`src/rtl/mem_arb_pkg.sv`:
```
// Shared types for the instruction/data memory port arbiter.
// Holds the FSM states, the owner tags and the holding-register layout.
package mem_arb_pkg;

    typedef enum logic {
        ST_IDLE  = 1'b0,
        ST_ISSUE = 1'b1
    } arb_state_e;

    localparam logic TAG_IF = 1'b0;
    localparam logic TAG_D  = 1'b1;

    typedef struct packed {
        logic [31:0] addr;
        logic        we;
        logic [3:0]  be;
        logic [31:0] wdata;
        logic        tag;
    } hold_t;

    // Fetches are always full-word reads.
    function automatic hold_t fetch_hold(input logic [31:0] addr);
        hold_t h;
        h.addr  = addr;
        h.we    = 1'b0;
        h.be    = 4'hF;
        h.wdata = 32'h0;
        h.tag   = TAG_IF;
        return h;
    endfunction

    function automatic hold_t data_hold(input logic [31:0] addr, input logic we,
                                        input logic [3:0] be, input logic [31:0] wdata);
        hold_t h;
        h.addr  = addr;
        h.we    = we;
        h.be    = be;
        h.wdata = wdata;
        h.tag   = TAG_D;
        return h;
    endfunction

endpackage

```
`src/rtl/owner_tag_fifo.sv`:
```
// In-order FIFO of 1-bit owner tags for memory transactions in flight.
// Push and pop may coincide, including when full.
module owner_tag_fifo #(
    parameter int unsigned DEPTH = 2
) (
    input  logic i_clk,
    input  logic i_reset,
    input  logic i_push,
    input  logic i_data,
    input  logic i_pop,
    output logic o_full,
    output logic o_empty,
    output logic o_head
);

    localparam int unsigned PtrW = (DEPTH > 1) ? $clog2(DEPTH) : 1;
    localparam int unsigned CntW = $clog2(DEPTH + 1);

    logic [DEPTH-1:0] mem_q, mem_d;
    logic [PtrW-1:0]  wr_q, wr_d, rd_q, rd_d;
    logic [CntW-1:0]  cnt_q, cnt_d;
    logic             do_push, do_pop;

    function automatic logic [PtrW-1:0] ptr_inc(input logic [PtrW-1:0] p);
        return (p == PtrW'(DEPTH - 1)) ? '0 : p + PtrW'(1);
    endfunction

    always_comb begin
        o_empty = (cnt_q == '0);
        o_full  = (cnt_q == CntW'(DEPTH));
        o_head  = mem_q[rd_q];
        do_pop  = i_pop && !o_empty;
        // A push at full only fits because the head leaves in the same cycle.
        do_push = i_push && (!o_full || do_pop);

        mem_d = mem_q;
        wr_d  = wr_q;
        rd_d  = rd_q;
        cnt_d = cnt_q;
        if (do_push) begin
            mem_d[wr_q] = i_data;
            wr_d        = ptr_inc(wr_q);
        end
        if (do_pop) begin
            rd_d = ptr_inc(rd_q);
        end
        unique case ({do_push, do_pop})
            2'b10:   cnt_d = cnt_q + CntW'(1);
            2'b01:   cnt_d = cnt_q - CntW'(1);
            default: cnt_d = cnt_q;
        endcase
    end

    always_ff @(posedge i_clk or posedge i_reset) begin
        if (i_reset) begin
            mem_q <= '0;
            wr_q  <= '0;
            rd_q  <= '0;
            cnt_q <= '0;
        end else begin
            mem_q <= mem_d;
            wr_q  <= wr_d;
            rd_q  <= rd_d;
            cnt_q <= cnt_d;
        end
    end

endmodule

```
`src/rtl/mem_port_arbiter.sv`:
```
// Shares one pipelined single-port memory between instruction fetch and data access,
// data-first with a starvation override for fetch; responses are routed by owner tag.
module mem_port_arbiter
    import mem_arb_pkg::*;
#(
    parameter int unsigned MAX_OUTST  = 2,
    parameter int unsigned STARVE_LIM = 4
) (
    input  logic        i_clk,
    input  logic        i_reset,
    input  logic        i_if_req,
    input  logic [31:0] i_if_addr,
    output logic        o_if_gnt,
    output logic        o_if_rvalid,
    output logic [31:0] o_if_rdata,
    input  logic        i_d_req,
    input  logic [31:0] i_d_addr,
    input  logic        i_d_we,
    input  logic [3:0]  i_d_be,
    input  logic [31:0] i_d_wdata,
    output logic        o_d_gnt,
    output logic        o_d_rvalid,
    output logic [31:0] o_d_rdata,
    output logic        o_mem_req,
    output logic [31:0] o_mem_addr,
    output logic        o_mem_we,
    output logic [3:0]  o_mem_be,
    output logic [31:0] o_mem_wdata,
    input  logic        i_mem_gnt,
    input  logic        i_mem_rvalid,
    input  logic [31:0] i_mem_rdata,
    output logic        o_busy,
    output logic        o_err
);

    localparam int unsigned StW = (STARVE_LIM > 0) ? $clog2(STARVE_LIM + 1) : 1;

    arb_state_e     state_q, state_d;
    hold_t          hold_q, hold_d;
    logic [StW-1:0] starve_q, starve_d;
    logic           err_q, err_d;

    logic fifo_full, fifo_empty, fifo_head;
    logic issuing, push, pop;
    logic if_win, capture;

    owner_tag_fifo #(
        .DEPTH (MAX_OUTST)
    ) u_owner_fifo (
        .i_clk   (i_clk),
        .i_reset (i_reset),
        .i_push  (push),
        .i_data  (hold_q.tag),
        .i_pop   (pop),
        .o_full  (fifo_full),
        .o_empty (fifo_empty),
        .o_head  (fifo_head)
    );

    always_comb begin
        issuing = (state_q == ST_ISSUE);
        if_win  = i_if_req && (!i_d_req || (starve_q == StW'(STARVE_LIM)));
        // Gating with reset keeps the grant pulses low while reset is held.
        capture = (state_q == ST_IDLE) && !fifo_full && (i_if_req || i_d_req) && !i_reset;
        push    = issuing && i_mem_gnt;
        pop     = i_mem_rvalid && !fifo_empty;
        err_d   = err_q || (i_mem_rvalid && fifo_empty);
    end

    always_comb begin
        state_d  = state_q;
        hold_d   = hold_q;
        starve_d = starve_q;
        unique case (state_q)
            ST_IDLE: begin
                if (capture) begin
                    state_d = ST_ISSUE;
                    if (if_win) begin
                        hold_d   = fetch_hold(i_if_addr);
                        starve_d = '0;
                    end else begin
                        hold_d = data_hold(i_d_addr, i_d_we, i_d_be, i_d_wdata);
                        if (!i_if_req) begin
                            starve_d = '0;
                        end else if (starve_q != StW'(STARVE_LIM)) begin
                            starve_d = starve_q + StW'(1);
                        end
                    end
                end
            end
            ST_ISSUE: begin
                if (i_mem_gnt) begin
                    state_d = ST_IDLE;
                end
            end
            default: state_d = ST_IDLE;
        endcase
    end

    always_ff @(posedge i_clk or posedge i_reset) begin
        if (i_reset) begin
            state_q  <= ST_IDLE;
            hold_q   <= '0;
            starve_q <= '0;
            err_q    <= 1'b0;
        end else begin
            state_q  <= state_d;
            hold_q   <= hold_d;
            starve_q <= starve_d;
            err_q    <= err_d;
        end
    end

    always_comb begin
        o_if_gnt    = capture && if_win;
        o_d_gnt     = capture && !if_win;

        o_mem_req   = issuing;
        o_mem_addr  = issuing ? hold_q.addr  : '0;
        o_mem_we    = issuing ? hold_q.we    : 1'b0;
        o_mem_be    = issuing ? hold_q.be    : '0;
        o_mem_wdata = issuing ? hold_q.wdata : '0;

        o_if_rvalid = pop && (fifo_head == TAG_IF);
        o_d_rvalid  = pop && (fifo_head == TAG_D);
        o_if_rdata  = o_if_rvalid ? i_mem_rdata : '0;
        o_d_rdata   = o_d_rvalid  ? i_mem_rdata : '0;

        o_busy      = issuing || !fifo_empty;
        o_err       = err_q;
    end

endmodule

```
`config.mk`:
```
export PLATFORM = asap7
export DESIGN_NAME = mem_port_arbiter
export DESIGN_NICKNAME = d
export VERILOG_FILES = /design/src/rtl/mem_arb_pkg.sv /design/src/rtl/owner_tag_fifo.sv /design/src/rtl/mem_port_arbiter.sv
export SDC_FILE = /design/constraint.sdc
export NUM_CORES = 1
export LEC_CHECK = 0
export BUFFER_PORTS_ARGS = -buffer_cell BUFx2_ASAP7_75t_R
export CAP_MARGIN = 20
export CORE_AREA = 2.5 2.5 16.2 13.7
export CORNER = TC
export DETAILED_ROUTE_END_ITERATION = 16
export DIE_AREA = 0 0 18.7 16.2
export PLACE_DENSITY_LB_ADDON = 0.15
export REMOVE_ABC_BUFFERS = 1
export SLEW_MARGIN = 40
export SYNTH_ARGS = -nofsm -noshare
export SYNTH_HDL_FRONTEND = slang
export SYNTH_HIERARCHICAL = 1
export SYNTH_MINIMUM_KEEP_SIZE = 0
export SYNTH_SLANG_ARGS = --single-unit
```
`constraint.sdc`:
```
# times in ps, capacitances in fF
create_clock -name i_clk -period 380 [get_ports i_clk]
set_input_delay 76 -clock i_clk [delete_from_list [all_inputs] [get_ports i_clk]]
set_output_delay 76 -clock i_clk [all_outputs]
set_load 0.5 [all_outputs]
```
==> results of run 1 <==
-- what timing repair did --
item,CTS,global route
gates cloned,0,0
endpoints found under the setup margin,67,106
setup buffers,3,4
gates resized for setup,2,5
-- placed cells by master (no fill, tap or decap), types with 2 or more instances in the layout --
cell and count:
BUFx2 278, INVx1 82, DFFASRHQNx1 81, TIEHIx1 81, NOR2x1 72, AND2x2 71
AOI22x1 36, OA21x2 35, NAND2x1 34, AO22x1 18, AO22x2 15, BUFx3 11
BUFx4 9, AO21x1 7, OA211x2 5, AND3x1 5, BUFx6f 5, OR4x1 4
INVx2 3, INVx4 3, XOR2x2 2, AO32x1 2, BUFx10 2, INVx6 2
INVx5 2, XNOR2x2 2, OR3x1 2
-- critical path: cells and delay by family (launching register included) --
kind	cells	cell delay, ps
AND/OR/NAND/NOR	3	89
flip-flops	1	66
buffers and inverters	3	63
-- final cells by class --
type,instances,area (µm²)
well taps,80,2.333
fillers,847,49.85
flip-flops and latches,81,30.71
multi-input cells,317,32.86
clock inverters,6,0.6124
tie cells,81,3.543
inverters,87,3.922
repair buffers,296,22.60
clock buffers,10,1.123
-- state kept, by name, summed over array words and instances, names as in the netlist --
name,cells
hold_q,70
starve_q,3
u_owner_fifo/cnt_q,2
u_owner_fifo/mem_q,2
o_err,1
o_mem_req,1
u_owner_fifo/rd_q,1
u_owner_fifo/wr_q,1
-- cell families (layout without fill, tap and decap cells) --
kind of cell / after synthesis / after routing
buf+inv: 126 / 399
flops: 81 / 81
xor+xnor: 4 / 4
simple gates: 190 / 190
compound gates: 123 / 123
other cells: 2 / 81
-- per-stage QoR --
step / power, mW / util / area (µm²) / TNS, ps
2_1_floorplan: 0.9171 / - / 70.99 / -40860
3_3_place_gp: 1.110 / 0.6424 / 94.78 / 0
3_5_place_dp: 1.122 / 0.6424 / 94.78 / 0
4_1_cts: 1.289 / 0.6563 / 96.84 / 0
5_1_grt: 1.350 / 0.6622 / 97.70 / 0
6_report: 1.293 / 0.6622 / 97.70 / 0
-- final timing paths --
path	startpoint	to	slack [ps]	cells after the start
min reg2reg	hold_q[47]	hold_q[47]	57	1
min	i_mem_gnt	o_mem_req	16	2
min in group asynchronous	i_reset	u_owner_fifo/cnt_q[0]	21	2
max	u_owner_fifo/cnt_q[1]	o_d_rdata[12]	12	6
max reg2reg	u_owner_fifo/cnt_q[1]	starve_q[1]	53	8
max in group asynchronous	i_reset	hold_q[61]	217	3
-- metal layers --
metal | up-vias | global-route usage | routed length (µm)
M1 | 2288 | - | -
M2 | 3162 | 0.1641 | 703
M6 | 0 | 0 | 0
M3 | 526 | 0.1478 | 919
M4 | 188 | 0.07471 | 404
M5 | 2 | 0.05739 | 261
M7 | - | 0 | 0
-- power by group --
group          internal [mW]  switching (mW)
Sequential             0.418          0.0996
Clock                 0.0633          0.0990
Combinational          0.330           0.283
Total                  0.811           0.482
==> metrics.md, run 1 <==
| Metric | Value |
|---|---|
| Die height | `about 16 µm` |
| H-tree depth | `3` |
| Main combinational cell family by area after synthesis | `simple AND/OR/NAND/NOR gates` |
| Latest clock arrival within the worst-skew pair | `66 ps` |
| Most common cell in the netlist | `INVx1` |
| Largest net degree at the start of global routing | `75` |
| Ys flop type | `DFFASRHQNx1` |
| Routability Congestion | `0.6133` |
| Simple-gate share of the synthesized area | `0.2355` |
| Vias in the first global route | `5665` |
| CORE AREA | `147.6 µm²` |
| Hold WC Path Type | `input pin to flop` |
| Final worst-path cycle share | `0.9671` |
| Complex-gate fraction of the synthesized area | `0.2188` |
| Leakage | `roughly 76 nW` |
| WL per Instance | `roughly 2.4 µm` |
| Routed Antenna Nets | `0` |
| Nets | `just over 1000` |
| Synthesis-to-finish area growth | `37.82%` |
| Initial Utilization | `0.4804` |
| Critical Path Fanout Max | `33` |
| Final global-route overflow total | `0` |
| Synth async-reset ratio | `1.000` |
| Worst-path cell chain | `AND2x2 -> INVx1 -> AND3x1 -> BUFx6f -> AND2x2 -> BUFx2` |
| Layout Cells excl Fill | `~960` |
| CP max stage cell | `DFFASRHQNx1` |
| Most instantiated cells after synthesis | `INVx1 (84), DFFASRHQNx1 (81), NOR2x1 (72), AND2x2 (71), AOI22x1 (36)` |
| CP endpoint kind | `primary output` |
| Vias per inst | `6.436` |
| Die ar. | `302.9 µm²` |
| DP Cell Count | `934` |
| Adder-cell share of the synthesized area | `0` |
| PD cells | `around 13000 nW/µm²` |
| CTS max path bufs | `2` |
| CP dominant cell by count | `AND2x2` |
| Cts hold-fix bufs | `0` |
| Mapped Area | `between 70 and 80 µm²` |
| Drt first pass iters | `4` |
| # DRC | `0` |
| Crit start category | `flop` |
| Core Rows | `40` |
| Crit path largest cell delay | `66 ps` |
| Root buf cell | `BUFx4` |
| Final WS setup | `12.49 ps` |
| Max Freq | `~2.7 GHz` |
| Initial DRC count | `139` |
| TritonCTS clock tree | `built` |
| Share of layout cells above drive strength 1 | `0.5137` |
| Yosys warning count | `33` |
| Crit path kind | `flop to primary output` |
| DPL Wire Length | `1.859 mm` |
| Chip width | `around 19 µm` |
| Port-buffer cells | `278` |
| Top cells by area, synth | `DFFASRHQNx1 (43%), NOR2x1 (8.9%), AND2x2 (8.8%)` |
| Syn Area/Cell | `approximately 0.13 µm²` |
| Clock net sink count | `just over 80` |
| Routed wire length | `2.289 mm` |
| Slew Limit Fails | `0` |
| Worst-margin pin slew | `158.6 ps` |
| GRT Total Usage | `0.08835` |
| Wire length of the first global-routing pass | `between 3 and 4 mm` |
| Fin Clk Skew | `4.217 ps` |
| Diodes inserted | `0` |
| Flops & latches, synth | `between 80 and 90` |
| WP data arrival | `292 ps` |
| Hold Worst Slack | `16.42 ps` |
| Detailed-route via count | `6166` |
| Yosys top cell by area | `DFFASRHQNx1` |
| Synthesized instance count | `approximately 530` |
| I/O pin cnt | `279` |
| Max Cap Violations | `0` |
| RSZ-0062 raised after global routing | `no` |
| Sequential area share after synthesis | `0.4332` |
| Post-route minimum period | `367.5 ps` |
| Max-slew headroom | `0.5045` |
| Xor/xnor cell area share of the yosys netlist | `0.009050` |
| Status | `finished, final reports clean` |
| Number of distinct library cells after synthesis | `31` |
| Hold Vio Cnt, Final | `0` |
| Place WS | `50.32 ps` |
| Reg clk slew, reported paths | `28 ps` |
| Num CTS Buffers | `9` |
| Top cell type's share of synthesized area | `0.4332` |
| Worst EP required | `between 300 and 400 ps` |
| Max VDD drop | `4.338 mV` |
| Setup violators final | `0` |
No activity file was read; power rests on OpenSTA's default activity.
==> run 2: changes to the inputs <==
CORE_AREA = 2.5 2.5 15.7 13.3   (was 2.5 2.5 16.2 13.7)
DIE_AREA = 0 0 18.2 15.8   (was 0 0 18.7 16.2)
clock period = 430 ps   (was 380 ps; I/O delays follow)
==> metrics.md, run 2 (synthesized netlist as in run 1, its figures left out) <==
| Metric | Value |
|---|---|
| Status | `finished, final reports clean` |
| Cts hold-fix bufs | `0` |
| # DRC | `0` |
| Fin Clk Skew | `4.034 ps` |
| Busiest layer in global routing | `M2` |
| Max VDD drop | `3.632 mV` |
| CP max stage cell | `DFFASRHQNx1` |
| Most frequent cells in the layout | `BUFx2 (278), INVx1 (83), DFFASRHQNx1 (81), TIEHIx1 (81), NOR2x1 (72)` |
| Slew Limit Fails | `0` |
| Crit path kind | `flop to primary output` |
| Nets | `between 1000 and 1500` |
| Clock net sink count | `81` |
| Tot Pwr | `1.122 mW` |
| Synthesis-to-finish area growth | `36.61%` |
| Port-buffer cells | `278` |
| CORE AREA | `138.2 µm²` |
| Grt M2 use | `0.1683` |
| Register area | `30.71 µm²` |
| Wire length of the first global-routing pass | `between 3 and 4 mm` |
| Sequential share of power | `0.413` |
| Max-slew headroom | `0.4660` |
| CP endpoint kind | `primary output` |
| GRT Total Usage | `0.09119` |
| Largest net degree at the start of global routing | `75` |
| Layout Cells excl Fill | `952` |
| Chip width | `18.20 µm` |
| Detailed-route via count | `slightly above 6000` |
| Drt first pass iters | `3` |
| Largest reg by FF count | `hold_q` |
| Die ar. | `287.6 µm²` |
| Worst-path cell chain | `AND2x2 -> INVx1 -> AND3x1 -> BUFx3 -> AND2x2 -> BUFx2` |
| Worst EP required | `344 ps` |
| Max Freq | `2.419 GHz` |
| WP data arrival | `327 ps` |
| Die height | `~16 µm` |
| Diodes inserted | `0` |
| CP dominant cell by count | `AND2x2` |
| Vias in the first global route | `5642` |
| Leakage | `74.64 nW` |
| Post-route minimum period | `around 410 ps` |
| Post-DP Area | `approximately 95 µm²` |
| Filler instances | `~790` |
| I/O pin cnt | `279` |
| Share of layout cells above drive strength 1 | `0.5103` |
| Routability Congestion | `between 0.5 and 0.6` |
| Comb pwr share | `0.466` |
| Multi-input logic area | `32.86 µm²` |
| WL per Instance | `2.364 µm` |
| Most common cell after layout, fill and taps aside | `BUFx2` |
| Root buf cell | `BUFx4` |
| Cell-internal power | `0.7031 mW` |
| M4 Resource Use GR | `0.08352` |
| Reg clk slew, reported paths | `approximately 26 ps` |
| Initial DRC count | `187` |
| Critical Path Fanout Max | `33` |
| Hold Vio Cnt, Final | `0` |
| Setup violators final | `0` |
| Latest clock arrival within the worst-skew pair | `66 ps` |
| Max Cap Violations | `0` |
| Vias per inst | `between 6 and 7` |
| Utilization after layout | `0.7009` |
| Kind of cell adding the most delay to the critical path | `simple AND/OR/NAND/NOR gates` |
| H-tree depth | `3` |
| PD cells | `11580 nW/µm²` |
| Sw Pwr | `0.4184 mW` |
| Top Registers | `hold_q: 70 flops, starve_q: 3 flops` |
| Routed wire length | `around 2.3 mm` |
| Core Rows | `39` |
| Setup TNS Final | `0 ps` |
| Final worst-path cycle share | `0.9613` |
| CP Buf/Inv Count | `3` |
| Final global-route overflow total | `0` |
| Routed Antenna Nets | `0` |
| RSZ-0062 raised after global routing | `no` |
| Crit start category | `flop` |
| DPL Wire Length | `1.852 mm` |
| DP Cell Count | `931` |
| Finished layout cell area | `96.84 µm²` |
| Initial Utilization | `0.5130` |
| CTS max path bufs | `2` |
| Num CTS Buffers | `9` |
| Net Sw Frac | `0.3731` |
| Routing usage on M3 | `0.1530` |
| Max reg flops | `70` |
| Hold WC Path Type | `input pin to asynchronous set/reset pin` |
| Worst-margin pin slew | `170.9 ps` |
| Clock power share | `0.121` |
| Crit path largest cell delay | `81 ps` |
| TritonCTS clock tree | `built` |
## run 2: worst paths after layout
| path | cells past startpoint | slack [ps] | from | to |
|---|---|---|---|---|
| hold / removal | 2 | 29 | i_reset | o_err |
| setup / recovery | 6 | 17 | u_owner_fifo/cnt_q[1] | o_d_rdata[21] |
| max in group asynchronous | 4 | 308 | i_reset | hold_q[10] |
| min in group i_clk | 2 | 29 | i_mem_gnt | o_mem_req |
| setup reg to reg | 7 | 93 | u_owner_fifo/cnt_q[1] | starve_q[0] |
| hold reg to reg | 1 | 57 | hold_q[65] | hold_q[65] |
## run 2: timing repair
action	4_1_cts	5_1_grt
hold endpoints to repair	0	0
setup buffers	0	3
resized for setup	0	0
endpoints found under the setup margin	0	18
## run 2: per-layer routing
metal / routed length, µm / part of all wire / up-vias
M1: - / - / 2280
M2: 711 / 0.32 / 3100
M3: 877 / 0.39 / 516
M4: 431 / 0.19 / 155
M5: 231 / 0.10 / 0
M6: 0 / 0 / 0
M7: 0 / 0 / -
## run 2: final cells by class
class,instances,share of cell area
multi-input cells,317,0.3394
flip-flops and latches,81,0.3171
repair buffers,292,0.2264
inverters,87,0.04035
tie cells,81,0.03659
well taps,78,0.02349
clock buffers,10,0.01159
clock inverters,6,0.005119
## run 2: power by group through the flow
stage               sequential, mW  clock [mW]  combinational [mW]
detailed placement           0.470           0               0.520
finish                       0.463       0.136               0.523
floorplan                    0.483           0               0.327
global route                 0.470       0.146               0.556
global placement             0.467           0               0.512
CTS                          0.464       0.139               0.522
## run 2: stage by stage
stage	hold slack (ps)	setup WS (ps)
finish	28.62	16.63
global route	23.92	2.435
CTS	27.02	13.96
detailed placement	57.92	90.04
global placement	57.33	97.67
floorplan	56.10	-509.5
==> run 3: changes to the inputs <==
REMOVE_ABC_BUFFERS = unset   (was 1)
==> metrics.md, run 3 (synthesized netlist as in run 1, its figures left out) <==
| Metric | Value |
|---|---|
| Status | `finished, final reports clean` |
| Largest net degree at the start of global routing | `75` |
| WP data arrival | `323 ps` |
| Clock power share | `0.120` |
| Hold WC Path Type | `input pin to flop` |
| Chip width | `around 18 µm` |
| Vias in the first global route | `5819` |
| Max-slew headroom | `0.5293` |
| Drt first pass iters | `2` |
| Setup TNS Final | `0 ps` |
| Detailed-route via count | `6146` |
| Nets | `approximately 1000` |
| Largest reg by FF count | `hold_q` |
| Critical Path Fanout Max | `33` |
| Die ar. | `between 200 and 300 µm²` |
| Filler instances | `800` |
| Max Freq | `2.444 GHz` |
| Root buf cell | `BUFx4` |
| Die height | `about 16 µm` |
| Reg clk slew, reported paths | `27 ps` |
| Place WS | `92.75 ps` |
| Diodes inserted | `0` |
| Hold Vio Cnt, Final | `0` |
| Worst-margin pin slew | `150.6 ps` |
| Initial DRC count | `140` |
| Cts hold-fix bufs | `0` |
| GRT Total Usage | `0.09288` |
| Num CTS Buffers | `9` |
| Sequential share of power | `0.412` |
| Top Registers | `hold_q: 70 flops, starve_q: 3 flops` |
| Routed Antenna Nets | `0` |
| Clock net sink count | `81` |
| Utilization after layout | `0.7016` |
| Max Cap Violations | `0` |
| Slew Limit Fails | `0` |
| Max reg flops | `70` |
| Sw Pwr | `0.4258 mW` |
| PD cells | `11590 nW/µm²` |
| Net Sw Frac | `0.3789` |
| Comb pwr share | `0.468` |
| Final WS setup | `20.80 ps` |
| CORE AREA | `around 140 µm²` |
| CTS max path bufs | `2` |
| Core Rows | `39` |
| Hold depth | `2` |
| Share of layout cells above drive strength 1 | `0.5109` |
| Crit path kind | `flop to primary output` |
| Most common cell after layout, fill and taps aside | `BUFx2` |
| DP Cell Count | `935` |
| DPL Wire Length | `1.900 mm` |
| RSZ-0062 raised after global routing | `no` |
| Worst EP required | `344 ps` |
| H-tree depth | `3` |
| Wire length of the first global-routing pass | `between 3 and 4 mm` |
| R2R depth | `5` |
| Port-buffer cells | `278` |
| Routed wire length | `2.289 mm` |
| Max VDD drop | `about 3.3 mV` |
| Hold Worst Slack | `27.71 ps` |
| Setup violators final | `0` |
| # DRC | `0` |
| Vias per inst | `6.449` |
| Final global-route overflow total | `0` |
| Final worst-path cycle share | `0.9516` |
| TritonCTS clock tree | `built` |
| Latest clock arrival within the worst-skew pair | `66 ps` |
| R2R setup slack | `around 100 ps` |
| Leakage | `74.38 nW` |
| Synthesis-to-finish area growth | `36.75%` |
| Routability Congestion | `0.5945` |
| Fin Clk Skew | `5.012 ps` |
| Layout Cells excl Fill | `953` |
| Cell-internal power | `between 0.6 and 0.7 mW` |
| Initial Utilization | `0.5130` |
| CP endpoint kind | `primary output` |
| Post-route minimum period | `409.2 ps` |
| Most frequent cells in the layout | `BUFx2 (278), INVx1 (83), DFFASRHQNx1 (81), TIEHIx1 (81), NOR2x1 (72)` |
| Crit start category | `flop` |
| I/O pin cnt | `279` |
| WL per Instance | `2.402 µm` |
-- run 3: cell count changes in the layout (fill, tap and decap cells not counted) --
| cell | delta |
|---|---|
| INVx3 | -2 |
| CKINVDCx5p33 | +1 |
| BUFx10 | -1 |
| BUFx3 | +2 |
| INVx4 | +1 |
| BUFx12 | -1 |
| INVx5 | +1 |
-- run 3: path summary, 6_finish.rpt --
kind,start,endpoint
worst min-delay path,i_mem_gnt,o_mem_req
worst min register to register,hold_q[50],hold_q[50]
worst max-delay path,u_owner_fifo/cnt_q[0],o_d_rdata[18]
min in group asynchronous,i_reset,u_owner_fifo/cnt_q[0]
max in group asynchronous,i_reset,hold_q[6]
worst max register to register,o_mem_req,hold_q[57]
-- run 3: cell type report --
class	instances	area (µm²)	share of cell area
clock buffers	9	0.9185	0.009475
clock inverters	7	0.8602	0.008874
inverters	87	3.907	0.04031
multi-input cells	317	32.86	0.3390
flip-flops and latches	81	30.71	0.3167
well taps	78	2.274	0.02346
tie cells	81	3.543	0.03655
repair buffers	293	21.87	0.2256
-- run 3: power groups by stage --
| stage | registers, mW | logic, mW | clock network (mW) |
|---|---|---|---|
| floorplan | 0.459 | 0.354 | 0 |
| global route | 0.469 | 0.559 | 0.143 |
| CTS | 0.465 | 0.527 | 0.136 |
| finish | 0.463 | 0.526 | 0.135 |
| global placement | 0.469 | 0.517 | 0 |
| detailed placement | 0.471 | 0.526 | 0 |
-- run 3: repair_timing --
action | in CTS | in global routing
endpoints found under the hold margin | 0 | 0
setup buffers | 0 | 2
setup endpoints to repair | 0 | 2
resized for setup | 0 | 0
-- run 3: worst max-delay path, stage by stage (launching register included) --
cell	delay [ps]
DFFASRHQNx1	78
AND2x2	37
INVx1	16
AND3x1	26
BUFx3	42
AND2x2	33
BUFx2	19
-- run 3: metal layers --
| metal | wire, µm | global-route usage | vias up | part of all wire |
|---|---|---|---|---|
| M7 | 0 | 0 | - | 0 |
| M6 | 0 | 0 | 0 | 0 |
| M5 | 249 | 0.05318 | 0 | 0.11 |
| M4 | 369 | 0.06676 | 182 | 0.16 |
| M3 | 994 | 0.1745 | 530 | 0.43 |
| M2 | 676 | 0.1669 | 3152 | 0.30 |
| M1 | - | - | 2282 | - |
-- run 3: through the flow --
stage          area, µm²  power, mW
4_1_cts            96.77      1.128
3_5_place_dp       94.99     0.9968
5_1_grt            96.94      1.171
6_report           96.94      1.124
3_3_place_gp       94.99     0.9857
2_1_floorplan      74.34     0.8122
